==> src/rtl/a2d_spi_mstr_if.sv <==
// Signal bundle between slide_intf and the ADC SPI master: conversion handshake plus the SPI pins.
// strt_cnv is a one-cycle request honoured only while the master is idle; res is valid while cnv_cmplt is high.
interface a2d_spi_mstr_if;
    logic        strt_cnv;
    logic [2:0]  chnnl;
    logic        cnv_cmplt;
    logic [11:0] res;
    logic        a2d_SS_n;
    logic        SCLK;
    logic        MOSI;
    logic        MISO;

    modport master (
        input  strt_cnv,
        input  chnnl,
        input  MISO,
        output cnv_cmplt,
        output res,
        output a2d_SS_n,
        output SCLK,
        output MOSI
    );

    modport slave (
        output strt_cnv,
        output chnnl,
        output MISO,
        input  cnv_cmplt,
        input  res,
        input  a2d_SS_n,
        input  SCLK,
        input  MOSI
    );
endinterface

==> src/rtl/a2d_spi_mstr.sv <==
// SPI master for the 8-channel pot ADC: two 16-bit frames per conversion, the second frame
// returns the 12-bit result of the channel addressed in both frames.
module a2d_spi_mstr #(
    parameter int GAP_CLKS = 32
) (
    input  logic             clk,
    input  logic             rst_n,
    a2d_spi_mstr_if.master   bus,
    output logic [1:0]       state_o
);

    typedef enum logic [1:0] {
        IDLE   = 2'd0,
        FRAME1 = 2'd1,
        GAP    = 2'd2,
        FRAME2 = 2'd3
    } state_t;

    localparam logic [4:0] SCLK_LOAD = 5'b10010;
    localparam logic [4:0] SHIFT_PT  = 5'b10000;
    localparam logic [4:0] GAP_LAST  = 5'(GAP_CLKS - 1);
    localparam logic [4:0] LAST_BIT  = 5'd16;

    state_t      state_q, state_d;
    logic        ss_n_q, ss_n_d;
    logic [4:0]  sclk_cnt_q, sclk_cnt_d;
    logic [4:0]  shft_cnt_q, shft_cnt_d;
    logic [4:0]  gap_cnt_q, gap_cnt_d;
    logic [15:0] shreg_q, shreg_d;
    logic [2:0]  chnnl_q, chnnl_d;
    logic [11:0] res_q, res_d;
    logic        cmplt_q, cmplt_d;
    logic [15:0] cmd;

    always_ff @(posedge clk or negedge rst_n) begin
        if (!rst_n) begin
            state_q    <= IDLE;
            ss_n_q     <= 1'b1;
            sclk_cnt_q <= SCLK_LOAD;
            shft_cnt_q <= 5'd0;
            gap_cnt_q  <= 5'd0;
            shreg_q    <= 16'h0000;
            chnnl_q    <= 3'd0;
            res_q      <= 12'h000;
            cmplt_q    <= 1'b0;
        end else begin
            state_q    <= state_d;
            ss_n_q     <= ss_n_d;
            sclk_cnt_q <= sclk_cnt_d;
            shft_cnt_q <= shft_cnt_d;
            gap_cnt_q  <= gap_cnt_d;
            shreg_q    <= shreg_d;
            chnnl_q    <= chnnl_d;
            res_q      <= res_d;
            cmplt_q    <= cmplt_d;
        end
    end

    assign cmd = {2'b00, chnnl_q, 11'h000};

    always_comb begin
        state_d    = state_q;
        ss_n_d     = ss_n_q;
        sclk_cnt_d = SCLK_LOAD;
        shft_cnt_d = shft_cnt_q;
        gap_cnt_d  = gap_cnt_q;
        shreg_d    = shreg_q;
        chnnl_d    = chnnl_q;
        res_d      = res_q;
        cmplt_d    = cmplt_q;

        case (state_q)
            IDLE: begin
                if (bus.strt_cnv) begin
                    chnnl_d = bus.chnnl;
                    state_d = FRAME1;
                end
            end

            FRAME1, FRAME2: begin
                // First cycle after acceptance: chip select drops and the frame is armed.
                if (ss_n_q) begin
                    ss_n_d     = 1'b0;
                    shreg_d    = cmd;
                    shft_cnt_d = 5'd0;
                    cmplt_d    = 1'b0;
                end else if (shft_cnt_q == LAST_BIT) begin
                    ss_n_d = 1'b1;
                    if (state_q == FRAME1) begin
                        state_d   = GAP;
                        gap_cnt_d = 5'd0;
                    end else begin
                        state_d = IDLE;
                        res_d   = shreg_q[11:0];
                        cmplt_d = 1'b1;
                    end
                end else begin
                    sclk_cnt_d = sclk_cnt_q + 5'd1;
                    // Sample MISO on the edge right after SCLK rises; MOSI moves here too.
                    if (sclk_cnt_q == SHIFT_PT) begin
                        shreg_d    = {shreg_q[14:0], bus.MISO};
                        shft_cnt_d = shft_cnt_q + 5'd1;
                    end
                end
            end

            GAP: begin
                if (gap_cnt_q == GAP_LAST) begin
                    state_d    = FRAME2;
                    ss_n_d     = 1'b0;
                    shreg_d    = cmd;
                    shft_cnt_d = 5'd0;
                    gap_cnt_d  = 5'd0;
                end else begin
                    gap_cnt_d = gap_cnt_q + 5'd1;
                end
            end

            default: state_d = IDLE;
        endcase
    end

    assign bus.a2d_SS_n  = ss_n_q;
    assign bus.SCLK      = sclk_cnt_q[4];
    assign bus.MOSI      = shreg_q[15];
    assign bus.res       = res_q;
    assign bus.cnv_cmplt = cmplt_q;
    assign state_o       = state_q;

endmodule
==> src/flat_wrapper.sv <==
// flat-port wrapper written by rule: the top's interface ports become plain ports
module a2d_spi_mstr_flat 
#(
    parameter int GAP_CLKS = 32
)
  (clk, rst_n, state_o, bus_strt_cnv, bus_chnnl, bus_MISO, bus_cnv_cmplt, bus_res, bus_a2d_SS_n, bus_SCLK, bus_MOSI);
  a2d_spi_mstr_if bus_i ();
  input  logic clk;
  input  logic rst_n;
  output logic [1:0] state_o;
  input wire logic [$bits(bus_i.strt_cnv)-1:0] bus_strt_cnv;
  input wire logic [$bits(bus_i.chnnl)-1:0] bus_chnnl;
  input wire logic [$bits(bus_i.MISO)-1:0] bus_MISO;
  output wire logic [$bits(bus_i.cnv_cmplt)-1:0] bus_cnv_cmplt;
  output wire logic [$bits(bus_i.res)-1:0] bus_res;
  output wire logic [$bits(bus_i.a2d_SS_n)-1:0] bus_a2d_SS_n;
  output wire logic [$bits(bus_i.SCLK)-1:0] bus_SCLK;
  output wire logic [$bits(bus_i.MOSI)-1:0] bus_MOSI;
  assign bus_i.strt_cnv = bus_strt_cnv;
  assign bus_i.chnnl = bus_chnnl;
  assign bus_i.MISO = bus_MISO;
  assign bus_cnv_cmplt = bus_i.cnv_cmplt;
  assign bus_res = bus_i.res;
  assign bus_a2d_SS_n = bus_i.a2d_SS_n;
  assign bus_SCLK = bus_i.SCLK;
  assign bus_MOSI = bus_i.MOSI;
  a2d_spi_mstr #(.GAP_CLKS(GAP_CLKS)) u_core (.clk(clk), .rst_n(rst_n), .bus(bus_i), .state_o(state_o));
endmodule
==> config.mk <==
export PLATFORM = asap7
export DESIGN_NAME = a2d_spi_mstr_flat
export DESIGN_NICKNAME = d
export VERILOG_FILES = /design/src/rtl/a2d_spi_mstr_if.sv /design/src/rtl/a2d_spi_mstr.sv /design/src/flat_wrapper.sv
export SDC_FILE = /design/constraint.sdc
export NUM_CORES = 1
export LEC_CHECK = 0
export BUFFER_PORTS_ARGS = -buffer_cell BUFx2_ASAP7_75t_R
export CAP_MARGIN = 0
export CELL_PAD_IN_SITES_DETAIL_PLACEMENT = 1
export CELL_PAD_IN_SITES_GLOBAL_PLACEMENT = 1
export CORE_MARGIN = 1.5
export CORE_UTILIZATION = 50
export CORNER = BC
export CTS_BUF_LIST = BUFx8_ASAP7_75t_R
export CTS_CLUSTER_DIAMETER = 50
export DETAILED_ROUTE_END_ITERATION = 16
export PLACE_DENSITY_LB_ADDON = 0.1
export SYNTH_ARGS = -nofsm -noshare
export SYNTH_HDL_FRONTEND = slang
export SYNTH_SLANG_ARGS = --single-unit
==> constraint.sdc <==
# times in ps, capacitances in fF
create_clock -name clk -period 205 [get_ports clk]
set_input_delay 20.5 -clock clk [delete_from_list [all_inputs] [get_ports clk]]
set_output_delay 20.5 -clock clk [all_outputs]
set_load 5 [all_outputs]
==> results of run 1 <==
## how the worst max path moves through the flow
stage	depth (start not counted)	endpoint	slack [ps]
final	6	u_core.shft_cnt_q[3]	6
after global routing	6	u_core.shft_cnt_q[4]	2
after CTS	5	u_core.shft_cnt_q[2]	2
after detailed placement	5	u_core.shft_cnt_q[2]	4
after global placement	5	u_core.shft_cnt_q[3]	8
after floorplan	6	u_core.bus.res[10]	2
## cells in the final DEF, fill, tap and decap left out, types with 4 or more instances in the layout
cell | netlist | final
AND2x2_ASAP7_75t_R | 6 | 6
AND4x1_ASAP7_75t_R | 10 | 10
AND3x1_ASAP7_75t_R | 7 | 7
BUFx3_ASAP7_75t_R | 6 | 17
BUFx8_ASAP7_75t_R | 0 | 5
OA21x2_ASAP7_75t_R | 14 | 14
DFFASRHQNx1_ASAP7_75t_R | 50 | 50
INVx2_ASAP7_75t_R | 2 | 4
NAND2x1_ASAP7_75t_R | 15 | 15
TIEHIx1_ASAP7_75t_R | 1 | 50
AOI21x1_ASAP7_75t_R | 5 | 5
OR3x1_ASAP7_75t_R | 10 | 10
OAI22x1_ASAP7_75t_R | 5 | 5
OA211x2_ASAP7_75t_R | 5 | 5
INVx1_ASAP7_75t_R | 34 | 34
NOR2x1_ASAP7_75t_R | 6 | 6
AO21x2_ASAP7_75t_R | 10 | 10
AO21x1_ASAP7_75t_R | 17 | 17
OAI21x1_ASAP7_75t_R | 8 | 8
BUFx2_ASAP7_75t_R | 3 | 28
## metal layers
metal  vias up  GRT usage, %
M1         924             -
M2        1390         13.98
M3         112         13.23
M4          25         1.783
M5           0         1.380
M6           0             0
M7           -             0
## what timing repair did
action                                 CTS  global route
hold buffers                             4             0
setup endpoints to repair                0            18
endpoints found under the hold margin   23             0
resized for setup                        0             1
## synthesized netlist by cell type
cell type	number
OR4x1_ASAP7_75t_R	3
BUFx4f_ASAP7_75t_R	1
BUFx3_ASAP7_75t_R	6
OA22x2_ASAP7_75t_R	1
OAI22x1_ASAP7_75t_R	5
OR3x2_ASAP7_75t_R	1
AND2x2_ASAP7_75t_R	6
OR5x1_ASAP7_75t_R	1
OR3x1_ASAP7_75t_R	10
OA211x2_ASAP7_75t_R	5
AO21x1_ASAP7_75t_R	17
INVx1_ASAP7_75t_R	34
OAI21x1_ASAP7_75t_R	8
AND4x2_ASAP7_75t_R	1
TIEHIx1_ASAP7_75t_R	1
OR3x4_ASAP7_75t_R	1
AO21x2_ASAP7_75t_R	10
XNOR2x2_ASAP7_75t_R	3
NAND3x1_ASAP7_75t_R	1
BUFx6f_ASAP7_75t_R	5
OR2x2_ASAP7_75t_R	1
DFFASRHQNx1_ASAP7_75t_R	50
AND4x1_ASAP7_75t_R	10
OA21x2_ASAP7_75t_R	14
AOI21x1_ASAP7_75t_R	5
INVx2_ASAP7_75t_R	2
NOR2x1_ASAP7_75t_R	6
BUFx2_ASAP7_75t_R	3
AND3x1_ASAP7_75t_R	7
NAND2x2_ASAP7_75t_R	2
XOR2x2_ASAP7_75t_R	1
NAND2x1_ASAP7_75t_R	15
AND5x1_ASAP7_75t_R	2
## cells by family after synthesis
| family | count (synthesis) |
|---|---|
| xor gates and xnor gates | 4 |
| buffers and inverters | 51 |
| and+or+nand+nor | 67 |
| other | 1 |
| AOI/OAI and AO/OA | 65 |
| DFF | 50 |
## registers in the layout, indices dropped and copies added (netlist names)
name                  count
u_core.state_o            2
u_core.bus.cnv_cmplt      1
u_core.gap_cnt_q          5
u_core.shft_cnt_q         5
u_core.shreg_q           16
u_core.sclk_cnt_q         5
u_core.bus.res           12
u_core.bus.a2d_SS_n       1
u_core.chnnl_q            3
## layout make-up
class / count / area, µm² / area share [%]
flip-flops and latches: 50 / 18.95 / 43.45
multi-input cells: 137 / 14.11 / 32.35
repair buffers: 48 / 3.966 / 9.091
tie cells: 50 / 2.187 / 5.013
well taps: 62 / 1.808 / 4.144
inverters: 36 / 1.604 / 3.676
clock buffers: 5 / 0.8748 / 2.005
clock inverters: 2 / 0.1166 / 0.2674
## worst register-to-register path, delay by kind of cell (launching register included)
family | cells | stage delay [ps]
simple gates | 3 | 88
flops | 1 | 44
compound gates | 2 | 31
buf+inv | 1 | 31
## power groups by stage
| stage | Combinational, mW | Clock, mW | Sequential (mW) |
|---|---|---|---|
| after floorplan | 0.224 | 0 | 0.422 |
| after global routing | 0.303 | 0.242 | 0.418 |
| after CTS | 0.289 | 0.234 | 0.415 |
| after detailed placement | 0.285 | 0 | 0.421 |
| final | 0.290 | 0.230 | 0.415 |
| after global placement | 0.281 | 0 | 0.420 |
## through the flow
stage | cell area (µm²) | total power [mW] | std cells | hold slack (ps)
floorplan | 38.30 | 0.6456 | 287 | -5.292
global placement | 42.19 | 0.7004 | 378 | 35.21
detailed placement | 42.19 | 0.7061 | 378 | 35.32
CTS | 43.48 | 0.9380 | 389 | 4.748
global route | 43.62 | 0.9631 | 390 | 5.218
finish | 43.62 | 0.9353 | 390 | 4.527
==> results.env, run 1 <==
RUN_STATUS='finished, final reports clean'
DRT_FIRST_ITER_VIOLATIONS=54
FINAL_LAYOUT_SIZE_SUFFIX_GT1_SHARE_PCT=31.71
NETSWITCHINGPOWER_uW=316.5
FIRST_GLOBAL_VIAS=2316
FINAL_TNS_SETUP_PS=0
SYNTH_CELLS=238
REMAINING_DRC_ERRORS=0
START_OF_THE_WORST_REGISTER_TO_REGISTER_PATH='u_core.gap_cnt_q[3]'
NNETSFINAL=335
SWITCHING_SHARE_PCT=33.84
VDD.IR_DROP.WORST_V=0.004994
DRT-WIRELENGTH-PER-CELL_UM=1.726
DETAIL_ROUTE.WIRELENGTH_UM=673
YOSYS_REGISTER_BITS=50
POSTLAYOUTCOREUTIL_PCT=61.48
BOUNDARYPINS=25
YS_TOP_CELLS_BY_AREA='DFFASRHQNx1_ASAP7_75t_R, AO21x1_ASAP7_75t_R, INVx1_ASAP7_75t_R, OA21x2_ASAP7_75t_R, NAND2x1_ASAP7_75t_R'
CRIT_PATH_CELL_TRACE='OR4x1, OR3x2, NAND2x2, BUFx3, OA211x2, OAI22x1'
WORST_SETUP_PATH_END_KIND='flop'
DRT_PASS1_ITERATIONS=3
INTERNAL-POWER_uW=618.8
GRT_START_MAX_NET_PINS=28
CLOCK-SKEW-FINAL_PS=2.126
CLOCK_PATH_BUFFERS=2
SEQUENTIAL_SHARE_OF_POWER_PCT=44.3
POST_SYNTH_NUM_CELL_TYPES=33
NUMCTSBUFFERS=5
CORE.ROWCOUNT=31
POST_SYNTHESIS_CELL_AREA_UM2=36.16
WORST_SETUP_PATH_STARTPOINT='u_core.gap_cnt_q[3]'
CTS_POST_SETUP_BUFFERS_INSERTED=0
GLOBAL_ROUTE_WIRE_LENGTH_BEFORE_REPAIR_UM=1110
SYN_AVG_CELL_AREA_UM2=0.1519
HPWL_UM=484.8
WORST-SETUP-PATH-TYPE='reg -> reg'
DIE_AR_UM2=132.3
SETUP_VIOL_COUNT_FINAL=0
LARGEST_FAMILY_OF_LOGIC_CELLS_BY_SYNTHESIZED_AREA='compound AO/OA/AOI/OAI gates'
CLOCK_POWER_SHARE_PCT=24.6
TIMING.CRITICAL_PATH.ARRIVAL_PS=231
FILLER_CELL_COUNT=518
SYNTH_COMPOUND_GATE_AREA_SHARE_PCT=19.11
POSTROUTEANTENNANETS=0
WORST_SETUP_PATH_START_KIND='flop'
UPPER_CLOCK_FREQUENCY_LIMIT_MHz=5021
CTS.SINK_COUNT=50
TRITONCTS='done'
MAXSLEWVIOLCOUNT=0
SYNTHADDERAREAFRAC_PCT=0
CORE_AREA_UM2=70.96
SYNTHXORXNORAREAFRAC_PCT=1.774
FIN_WS_PS=5.847
CTS_ROOT_BUFFER='BUFx8_ASAP7_75t_R'
CRITICAL_PATH_PEAK_FANOUT=18
FINAL_MIN_PERIOD_OVER_CLOCK_PERIOD_PCT=97.15
CLKLATENCYLATEPIN_PS=37
IO_BUFFERS=24
POWER_LEAKAGE_nW=23.00
POST-ROUTE-MIN-PERIOD_PS=199.2
FINAL_REPORT_HOLD_VIOLATION_COUNT=0
R2R_END='u_core.shft_cnt_q[3]'
DETAILROUTE.VIA_COUNT=2451
WORSTREGTOREGCELLS=6
GRT_SETUP_UNREPAIRED='no'
SYN_TO_FINAL_GROWTH_PCT=20.65
TOTAL_ROUTED_WIRE_LENGTH_ON_THE_M2_LAYER_UM=260
SYNTH_TOP_AREA_CELL='DFFASRHQNx1_ASAP7_75t_R'
CLK_PIN_SLEW_WORST_PATHS_PS=14
PWR-SHARE-COMB_PCT=31.1
ROUTE.TOP_LAYER_USED='M5'
MAXCAPVIOLATIONS=0
CRITICAL_PATH_REQUIRED_PS=237
POST_SYNTHESIS_SHARE_OF_CELL_AREA_SPENT_ON_AND_OR_NAND_AND_NOR_GATES_PCT=17.74
INITIAL_CORE_UTIL_PCT=50.95
WORST_SLEW_PIN_SLEW_PS=84.33
Y_DIMENSION_OF_THE_DIE_UM=11.50
HTREE_NUM_LEVELS=2
WL_M3_UM=345
RELSLEWSLACK_PCT=73.65
HOLDCRITPATHCLASS='in -> async'
SLOWEST_STAGE='DFFASRHQNx1_ASAP7_75t_R'
CRITICAL-PATH-TOP-DELAY-FAMILY='simple AND/OR/NAND/NOR gates'
SYNTH_SEQ_AREA_SHARE_PCT=52.42
REGTOREGSETUPSLACK_PS=6
YOSYS_WARNINGS=1
AVGVIACOUNTPERCELL=6.285
FLOORPLAN.DIE.WIDTH_UM=11.50
PLACEMENT.SETUP.WORST_SLACK_PS=4.055
YOSYS.AREA.TOP_TYPE_SHARE_PCT=52.42
ANTENNA_CELLS=0
BIGGEST_CELL_DELAY_ALONG_THE_CRITICAL_PATH_PS=44
GRT_USAGE_PCT=6.255
WORSTPATHBUFFERINVERTERCOUNT=1
GPL.FINAL_WEIGHTED_CONGESTION=0.5326
POWER-PER-CELL-AREA_mW_PER_MM2=21440
GRT_REMAINING_OVERFLOW=0
WL_M4_UM=52
Power figures use the tool's default switching activity.
==> run 2, diff against run 1 <==
--- a/config.mk
+++ b/config.mk
@@ -10,7 +10,7 @@
 export CELL_PAD_IN_SITES_DETAIL_PLACEMENT = 1
 export CELL_PAD_IN_SITES_GLOBAL_PLACEMENT = 1
 export CORE_MARGIN = 1.5
-export CORE_UTILIZATION = 50
+export CORE_UTILIZATION = 40
 export CORNER = BC
 export CTS_BUF_LIST = BUFx8_ASAP7_75t_R
 export CTS_CLUSTER_DIAMETER = 50
==> run 2 against run 1 <==
Sequential power about the same. Critical path depth is the same. Final area rose by 1.2%. Clock skew up 0.77 ps. Die area increased by 18%. Via count shrank 1.3%. Combinational power is essentially flat. Clock power is 6% higher. Register-to-register slack gained 4 ps. Largest cell class unchanged. Critical endpoint is now u_core.shreg_q[0]. Non-clock buffer count rose by 4. Largest power group unchanged. Maximum frequency is 1.9% higher. Worst setup slack improved by 3.8 ps.
==> results.env, run 2 (same netlist as run 1, synthesis figures left out) <==
RUN_STATUS='finished, final reports clean'
CLOCK_PATH_BUFFERS=2  # unchanged
CTS_POST_SETUP_BUFFERS_INSERTED=0  # unchanged
GRT_REMAINING_OVERFLOW=0  # unchanged
RELSLEWSLACK_PCT=74.37  # +0.73 points
CRITICAL_PATH_REQUIRED_PS=229  # -8 ps
POSTLAYOUTCOREUTIL_PCT=50.89  # -11 points
IO_BUFFERS=24  # unchanged
POST_DETAILED_PLACEMENT_CELL_AREA_UM2=42.78  # +1.4%
SWITCHING_SHARE_PCT=33.96  # +0.12 points
POWER-PER-CELL-AREA_mW_PER_MM2=21450  # about the same
GRT_USE_M3_PCT=11.45  # -1.8 points
WL_M3_UM=333  # -3.5%
INITIAL_CORE_UTIL_PCT=41.68  # -9.3 points
GPL.FINAL_WEIGHTED_CONGESTION=0.5130  # -3.7%
WORSTPATHBUFFERINVERTERCOUNT=1  # unchanged
WORST_SETUP_PATH_START_KIND='flop'
NUMPLACEDINSTANCES=388  # +2.6%
FINISH.CELL_COUNT_WITHOUT_FILLERS=400  # +2.6%
LARGEST-REGISTER='u_core.shreg_q'
SETUP_VIOL_COUNT_FINAL=0  # unchanged
DRT_PASS1_ITERATIONS=2  # -1
GRT_USAGE_PCT=5.627  # -0.63 points
MAXCAPVIOLATIONS=0  # unchanged
UPPER_CLOCK_FREQUENCY_LIMIT_MHz=5118  # +1.9%
NNETSFINAL=338  # +0.90%
FINAL_LAYOUT_SIZE_SUFFIX_GT1_SHARE_PCT=32.23  # +0.52 points
NUMCTSBUFFERS=5  # unchanged
POSTROUTEANTENNANETS=0  # unchanged
CORE_AREA_UM2=86.75  # +22%
POWER_LEAKAGE_nW=23.62  # +2.7%
CTS_ROOT_BUFFER='BUFx8_ASAP7_75t_R'
HOLDCRITPATHCLASS='in -> async'
GRT_UTIL_M2_PCT=12.65  # -1.3 points
TIMING.CRITICAL_PATH.ARRIVAL_PS=219  # -12 ps
DETAILROUTE.VIA_COUNT=2418  # -1.3%
DIE_AR_UM2=156.4  # +18%
GLOBAL_ROUTE.PEAK_USAGE_LAYER='M2'
FINAL_REPORT_HOLD_VIOLATION_COUNT=0  # unchanged
PWR-SHARE-COMB_PCT=30.8  # -0.3 points
NETSWITCHINGPOWER_uW=321.6  # +1.6%
FLOORPLAN.DIE.WIDTH_UM=12.51  # +8.7%
POST-ROUTE-MIN-PERIOD_PS=195.4  # -3.765 ps
VDD.IR_DROP.WORST_V=0.005800  # +16%
INTERNAL-POWER_uW=625.4  # +1.1%
FIRST_GLOBAL_VIAS=2339  # +0.99%
CLK_PIN_SLEW_WORST_PATHS_PS=13  # about the same
Y_DIMENSION_OF_THE_DIE_UM=12.51  # +8.7%
FINALINSTANCEAREA_UM2=44.15  # +1.2%
FINAL_TNS_SETUP_PS=0  # unchanged
REPORT.POWER.TOTAL_uW=947.0  # +1.2%
MAX_FFS_PER_REGISTER=16  # unchanged
GR-USAGE-M4_PCT=1.918  # +0.14 points
LAYOUT_COMMON_CELLS='DFFASRHQNx1_ASAP7_75t_R, TIEHIx1_ASAP7_75t_R, INVx1_ASAP7_75t_R, BUFx2_ASAP7_75t_R, BUFx3_ASAP7_75t_R'
TOTAL_ROUTED_WIRE_LENGTH_ON_THE_M2_LAYER_UM=271  # +4.2%
HTREE_NUM_LEVELS=2  # unchanged
SYN_TO_FINAL_GROWTH_PCT=22.10
ANTENNA_CELLS=0  # unchanged
FINAL_MIN_PERIOD_OVER_CLOCK_PERIOD_PCT=95.31  # -1.8 points
GLOBAL_ROUTE_WIRE_LENGTH_BEFORE_REPAIR_UM=1129  # +1.7%
WORST_SETUP_PATH_END_KIND='flop'
WORST-SETUP-PATH-TYPE='reg -> reg'
TRITONCTS='done'
CRITICAL-PATH-TOP-DELAY-FAMILY='simple AND/OR/NAND/NOR gates'
WL_M4_UM=48  # -7.7%
DRT_FIRST_ITER_VIOLATIONS=96  # +78%
SEQUENTIAL_SHARE_OF_POWER_PCT=43.6  # -0.7 points
FIN_HOLD_WS_PS=4.296  # -0.2316 ps
WORST_SLEW_PIN_SLEW_PS=82.00  # -2.325 ps
DRT-WIRELENGTH-PER-CELL_UM=1.680  # -2.6%
PLACEMENT.SETUP.WORST_SLACK_PS=12.50  # +8.448 ps
CTS.SINK_COUNT=50  # unchanged
FIN_WS_PS=9.612  # +3.765 ps
CRITICAL_PATH_PEAK_FANOUT=10  # -8
CORE.ROWCOUNT=34  # +9.7%
CLOCK_POWER_SHARE_PCT=25.6  # +1.0 points
DETAIL_ROUTE.WIRELENGTH_UM=672  # -0.15%
CLKLATENCYLATEPIN_PS=38  # about the same
GRT_SETUP_UNREPAIRED='no'
AVGVIACOUNTPERCELL=6.045  # -3.8%
SLOWEST_STAGE='DFFASRHQNx1_ASAP7_75t_R'
MAXSLEWVIOLCOUNT=0  # unchanged
REMAINING_DRC_ERRORS=0  # unchanged
GRT_START_MAX_NET_PINS=24  # -14%
CRIT_PATH_CELL_TRACE='OR4x1, OR3x2, NAND2x2, BUFx3, AND4x1, AO21x2'
HPWL_UM=507.4  # +4.7%
BOUNDARYPINS=25  # unchanged
CLOCK-SKEW-FINAL_PS=2.900  # +0.7735 ps
BIGGEST_CELL_DELAY_ALONG_THE_CRITICAL_PATH_PS=43  # about the same
run 2: changes by cell type in the layout (fill, tap and decap cells not counted), sizes merged:
| cell | delta |
|---|---|
| BUF | +4 |
| INV | +1 |
| NAND2 | -1 |
run 2: worst register-to-register path, delay by kind of cell, from the launching register on:
kind | cells | stage delay, ps
AOI/OAI and AO/OA | 1 | 13
buffers and inverters | 1 | 25
DFF | 1 | 43
and+or+nand+nor | 4 | 101
run 2: worst paths after layout:
kind | startpoint | to | slack [ps] | depth (start not counted)
max | u_core.gap_cnt_q[0] | u_core.shreg_q[0] | 10 | 6
min | rst_n | u_core.gap_cnt_q[0] | 4 | 2
max reg2reg | u_core.gap_cnt_q[0] | u_core.shreg_q[0] | 10 | 6
min reg2reg | u_core.shreg_q[14] | u_core.shreg_q[14] | 40 | 1
max in group asynchronous | rst_n | u_core.state_o[0] | 141 | 3
min in group clk | bus_chnnl[1] | u_core.chnnl_q[1] | 5 | 3
run 2: layout make-up:
cell class                 instances  area [µm²]
inverter                          36       1.604
multi-input combinational        136       13.97
sequential                        50       18.95
tap                               68       1.983
clock inverter                     3      0.2041
clock buffer                       5      0.8748
timing repair buffer              52       4.374
fill                             605       42.60
tie                               50       2.187
run 2: power by group through the flow:
stage / combinational (mW) / clock [mW] / sequential, mW
finish: 0.292 / 0.243 / 0.413
global route: 0.306 / 0.257 / 0.417
CTS: 0.293 / 0.248 / 0.414
detailed placement: 0.290 / 0 / 0.421
global placement: 0.287 / 0 / 0.419
floorplan: 0.224 / 0 / 0.422
run 2: what timing repair did:
item                                    4_1_cts  5_1_grt
endpoints found under the setup margin        0        0
endpoints found under the hold margin        21        0
hold buffers                                  4        0
resized for setup                             0        0
run 2: layer usage:
| layer | vias to the layer above | share of wire, % |
|---|---|---|
| M7 | - | 0 |
| M6 | 0 | 0 |
| M5 | 0 | 2.7 |
| M4 | 18 | 7.1 |
| M3 | 100 | 50 |
| M2 | 1370 | 40 |
| M1 | 930 | - |
==> run 3, diff against run 2 <==
--- a/config.mk
+++ b/config.mk
@@ -5,6 +5,7 @@
 export SDC_FILE = /design/constraint.sdc
 export NUM_CORES = 1
 export LEC_CHECK = 0
+export ABC_AREA = 1
 export BUFFER_PORTS_ARGS = -buffer_cell BUFx2_ASAP7_75t_R
 export CAP_MARGIN = 0
 export CELL_PAD_IN_SITES_DETAIL_PLACEMENT = 1
==> run 3 against run 2 <==
Wire length up 2.5%. Sequential cell count unchanged. Clock skew up 0.22 ps. Critical path depth is 1 higher. Power shrank 49%. Clock power shrank 2%. Global-route usage shrank 0.56 points. Clock-buffer cell count is the same. Synthesized cell count increased by 20%. Non-clock buffer count down 8. Critical path type unchanged. Critical endpoint is now u_core.shreg_q[15].
==> results.env, run 3 <==
FINALINSTANCEAREA_UM2=48.70  # +10%
Y_DIMENSION_OF_THE_DIE_UM=13.16  # +5.2%
GLOBAL_ROUTE_WIRE_LENGTH_BEFORE_REPAIR_UM=1175  # +4.1%
POSTLAYOUTCOREUTIL_PCT=48.27  # -2.6 points
POWER_LEAKAGE_nW=26.22  # +11%
GRT_USAGE_PCT=5.065  # -0.56 points
CORE.ROWCOUNT=37  # +8.8%
YOSYS.AREA.TOP_TYPE_SHARE_PCT=45.94  # -6.5 points
GRT_SETUP_UNREPAIRED='no'
REPORT.POWER.TOTAL_uW=486.7  # -49%
FINAL_REPORT_HOLD_VIOLATION_COUNT=0  # unchanged
YOSYS_WARNINGS=1  # unchanged
FINISH.CELL_COUNT_WITHOUT_FILLERS=448  # +12%
SYNTH_SEQ_AREA_SHARE_PCT=45.94  # -6.5 points
CLKLATENCYLATEPIN_PS=38  # about the same
WORST_SLEW_PIN_SLEW_PS=83.69  # +1.682 ps
SYNTH_MOST_COMMON_CELL='OAI21x1_ASAP7_75t_R'
DRT_FIRST_ITER_VIOLATIONS=24  # -75%
POSTROUTEANTENNANETS=0  # unchanged
IO_BUFFERS=24  # unchanged
FINAL_TNS_SETUP_PS=0  # unchanged
CRITICAL_PATH_REQUIRED_PS=228  # about the same
UPPER_CLOCK_FREQUENCY_LIMIT_MHz=5479  # +7.1%
NNETSFINAL=380  # +12%
TRITONCTS='done'
SETUP_VIOL_COUNT_FINAL=0  # unchanged
COMMONEST_CELLS_IN_THE_SYNTHESIZED_NETLIST='OAI21x1_ASAP7_75t_R, DFFASRHQNx1_ASAP7_75t_R, INVx1_ASAP7_75t_R'
DETAIL_ROUTE.WIRELENGTH_UM=689  # +2.5%
HPWL_UM=530.6  # +4.6%
SYNTH_TOP_AREA_CELL='DFFASRHQNx1_ASAP7_75t_R'
PLACEMENT.SETUP.WORST_SLACK_PS=25.03  # +12.53 ps
MAX_FFS_PER_REGISTER=16  # unchanged
SYN_TO_FINAL_GROWTH_PCT=18.02
FIN_HOLD_WS_PS=2.369  # -1.927 ps
POST_SYNTH_NUM_CELL_TYPES=28  # -15%
FIRST_GLOBAL_VIAS=2500  # +6.9%
ANTENNA_CELLS=0  # unchanged
CTS_ROOT_BUFFER='BUFx8_ASAP7_75t_R'
GRT_START_MAX_NET_PINS=23  # -4.2%
WORST-SETUP-PATH-TYPE='reg -> reg'
MAXSLEWVIOLCOUNT=0  # unchanged
FINAL_LAYOUT_SIZE_SUFFIX_GT1_SHARE_PCT=19.25  # -13 points
CRITICAL_PATH_PEAK_FANOUT=21  # +11
POST-ROUTE-MIN-PERIOD_PS=182.5  # -12.88 ps
CTS.SINK_COUNT=50  # unchanged
REGTOREGSETUPSLACK_PS=22  # +13 ps
VDD.IR_DROP.WORST_V=0.004182  # -28%
POWER-PER-CELL-AREA_mW_PER_MM2=9995  # -53%
FIN_WS_PS=22.49  # +12.88 ps
FINAL_COMMON_CELL='OAI21x1_ASAP7_75t_R'
SYN_AVG_CELL_AREA_UM2=0.1443  # -5.0%
CORE_AREA_UM2=100.9  # +16%
INITIAL_CORE_UTIL_PCT=40.90  # -0.78 points
POST_SYNTHESIS_CELL_AREA_UM2=41.26  # +14%
CLOCK_PATH_BUFFERS=2  # unchanged
WORST_SETUP_PATH_START_KIND='flop'
AVGVIACOUNTPERCELL=5.634  # -6.8%
YOSYS_MOST_USED_DFF='DFFASRHQNx1_ASAP7_75t_R'
DRT-WIRELENGTH-PER-CELL_UM=1.538  # -8.5%
GRT_REMAINING_OVERFLOW=0  # unchanged
FILLER_CELL_COUNT=691  # +14%
LAYOUT_COMMON_CELLS='OAI21x1_ASAP7_75t_R, INVx1_ASAP7_75t_R, DFFASRHQNx1_ASAP7_75t_R, TIEHIx1_ASAP7_75t_R, NAND2x1_ASAP7_75t_R'
BOUNDARYPINS=25  # unchanged
DRT_PASS1_ITERATIONS=2  # unchanged
WORST_SETUP_PATH_END_KIND='flop'
CLK_PIN_SLEW_WORST_PATHS_PS=16  # +3 ps
GPL.FINAL_WEIGHTED_CONGESTION=0.4910  # -4.3%
NUMPLACEDINSTANCES=435  # +12%
CLOCK-SKEW-FINAL_PS=3.124  # +0.2249 ps
RUN_STATUS='finished, final reports clean'
HTREE_NUM_LEVELS=2  # unchanged
MAXCAPVIOLATIONS=0  # unchanged
RELSLEWSLACK_PCT=73.85  # -0.53 points
LARGEST-REGISTER='u_core.shreg_q'
SYNTH_CELLS=286  # +20%
NUMCTSBUFFERS=5  # unchanged
TIMING.CRITICAL_PATH.ARRIVAL_PS=205  # -14 ps
HOLDCRITPATHCLASS='in -> async'
FLOORPLAN.DIE.WIDTH_UM=13.16  # +5.2%
CTS_POST_SETUP_BUFFERS_INSERTED=0  # unchanged
YS_TOP_CELLS_BY_AREA='DFFASRHQNx1_ASAP7_75t_R, OAI21x1_ASAP7_75t_R, NAND2x1_ASAP7_75t_R, INVx1_ASAP7_75t_R, AO21x1_ASAP7_75t_R'
REMAINING_DRC_ERRORS=0  # unchanged
YOSYS_REGISTER_BITS=50  # unchanged
DETAILROUTE.VIA_COUNT=2524  # +4.4%
DIE_AR_UM2=173.1  # +11%
CTS_HOLD_BUF=5  # +1
CTS.REPAIR.RESIZED=0  # unchanged
POST_DETAILED_PLACEMENT_CELL_AREA_UM2=47.30  # +11%
FINAL_MIN_PERIOD_OVER_CLOCK_PERIOD_PCT=89.03  # -6.3 points
ASYNC_RESET_FF_SHARE_PCT=100.0  # unchanged
run 3: routing by layer:
metal	track usage, %	wire, µm
M7	0	0
M6	0	0
M5	1.435	17
M4	1.598	27
M3	10.58	348
M2	10.97	295
run 3: report_power, final:
part	leakage [nW]	internal, mW	switching, mW	total, mW
sequential	5.30	0.224	0.000645	0.224
clock	0.843	0.116	0.122	0.238
combinational	20.1	0.00576	0.0193	0.0250
total	26.2	0.345	0.142	0.487
run 3: kinds of logic (layout without fill, tap and decap cells):
logic type	Yosys count	count (layout)	share of synthesized area, %
buf+inv	65	104	9.859
simple gates	83	83	20.35
xor+xnor	2	2	0.7774
flops	50	50	45.94
compound gates	85	85	22.97
other cells	1	50	0.1060
run 3: layout make-up:
class                   count  area (µm²)  share of cell area (%)
clock buffers               5      0.8748                   1.796
clock inverters             3      0.1604                  0.3293
inverters                  52       2.449                   5.030
multi-input cells         170       18.20                   37.37
flip-flops and latches     50       18.95                   38.92
well taps                  74       2.158                   4.431
tie cells                  50       2.187                   4.491
repair buffers             44       3.718                   7.635
run 3: critical path, stage by stage, from the launching register on:
cell and delay, ps:
DFFASRHQNx1_ASAP7_75t_R 50, NOR2x1_ASAP7_75t_R 16, BUFx3_ASAP7_75t_R 20, NAND3x1_ASAP7_75t_R 12, OAI21x1_ASAP7_75t_R 17, NAND2x1_ASAP7_75t_R 10, BUFx6f_ASAP7_75t_R 24, OAI21x1_ASAP7_75t_R 14
run 3: worst paths after layout:
| kind | start | endpoint | cells past startpoint |
|---|---|---|---|
| worst max-delay path | u_core.gap_cnt_q[1] | u_core.shreg_q[15] | 7 |
| worst min register to register | u_core.shreg_q[9] | u_core.bus.res[9] | 1 |
| worst max register to register | u_core.gap_cnt_q[1] | u_core.shreg_q[15] | 7 |
| max in group asynchronous | rst_n | u_core.shreg_q[5] | 3 |
| min in group clk | bus_chnnl[1] | u_core.chnnl_q[1] | 3 |
| worst min-delay path | rst_n | u_core.shreg_q[11] | 2 |
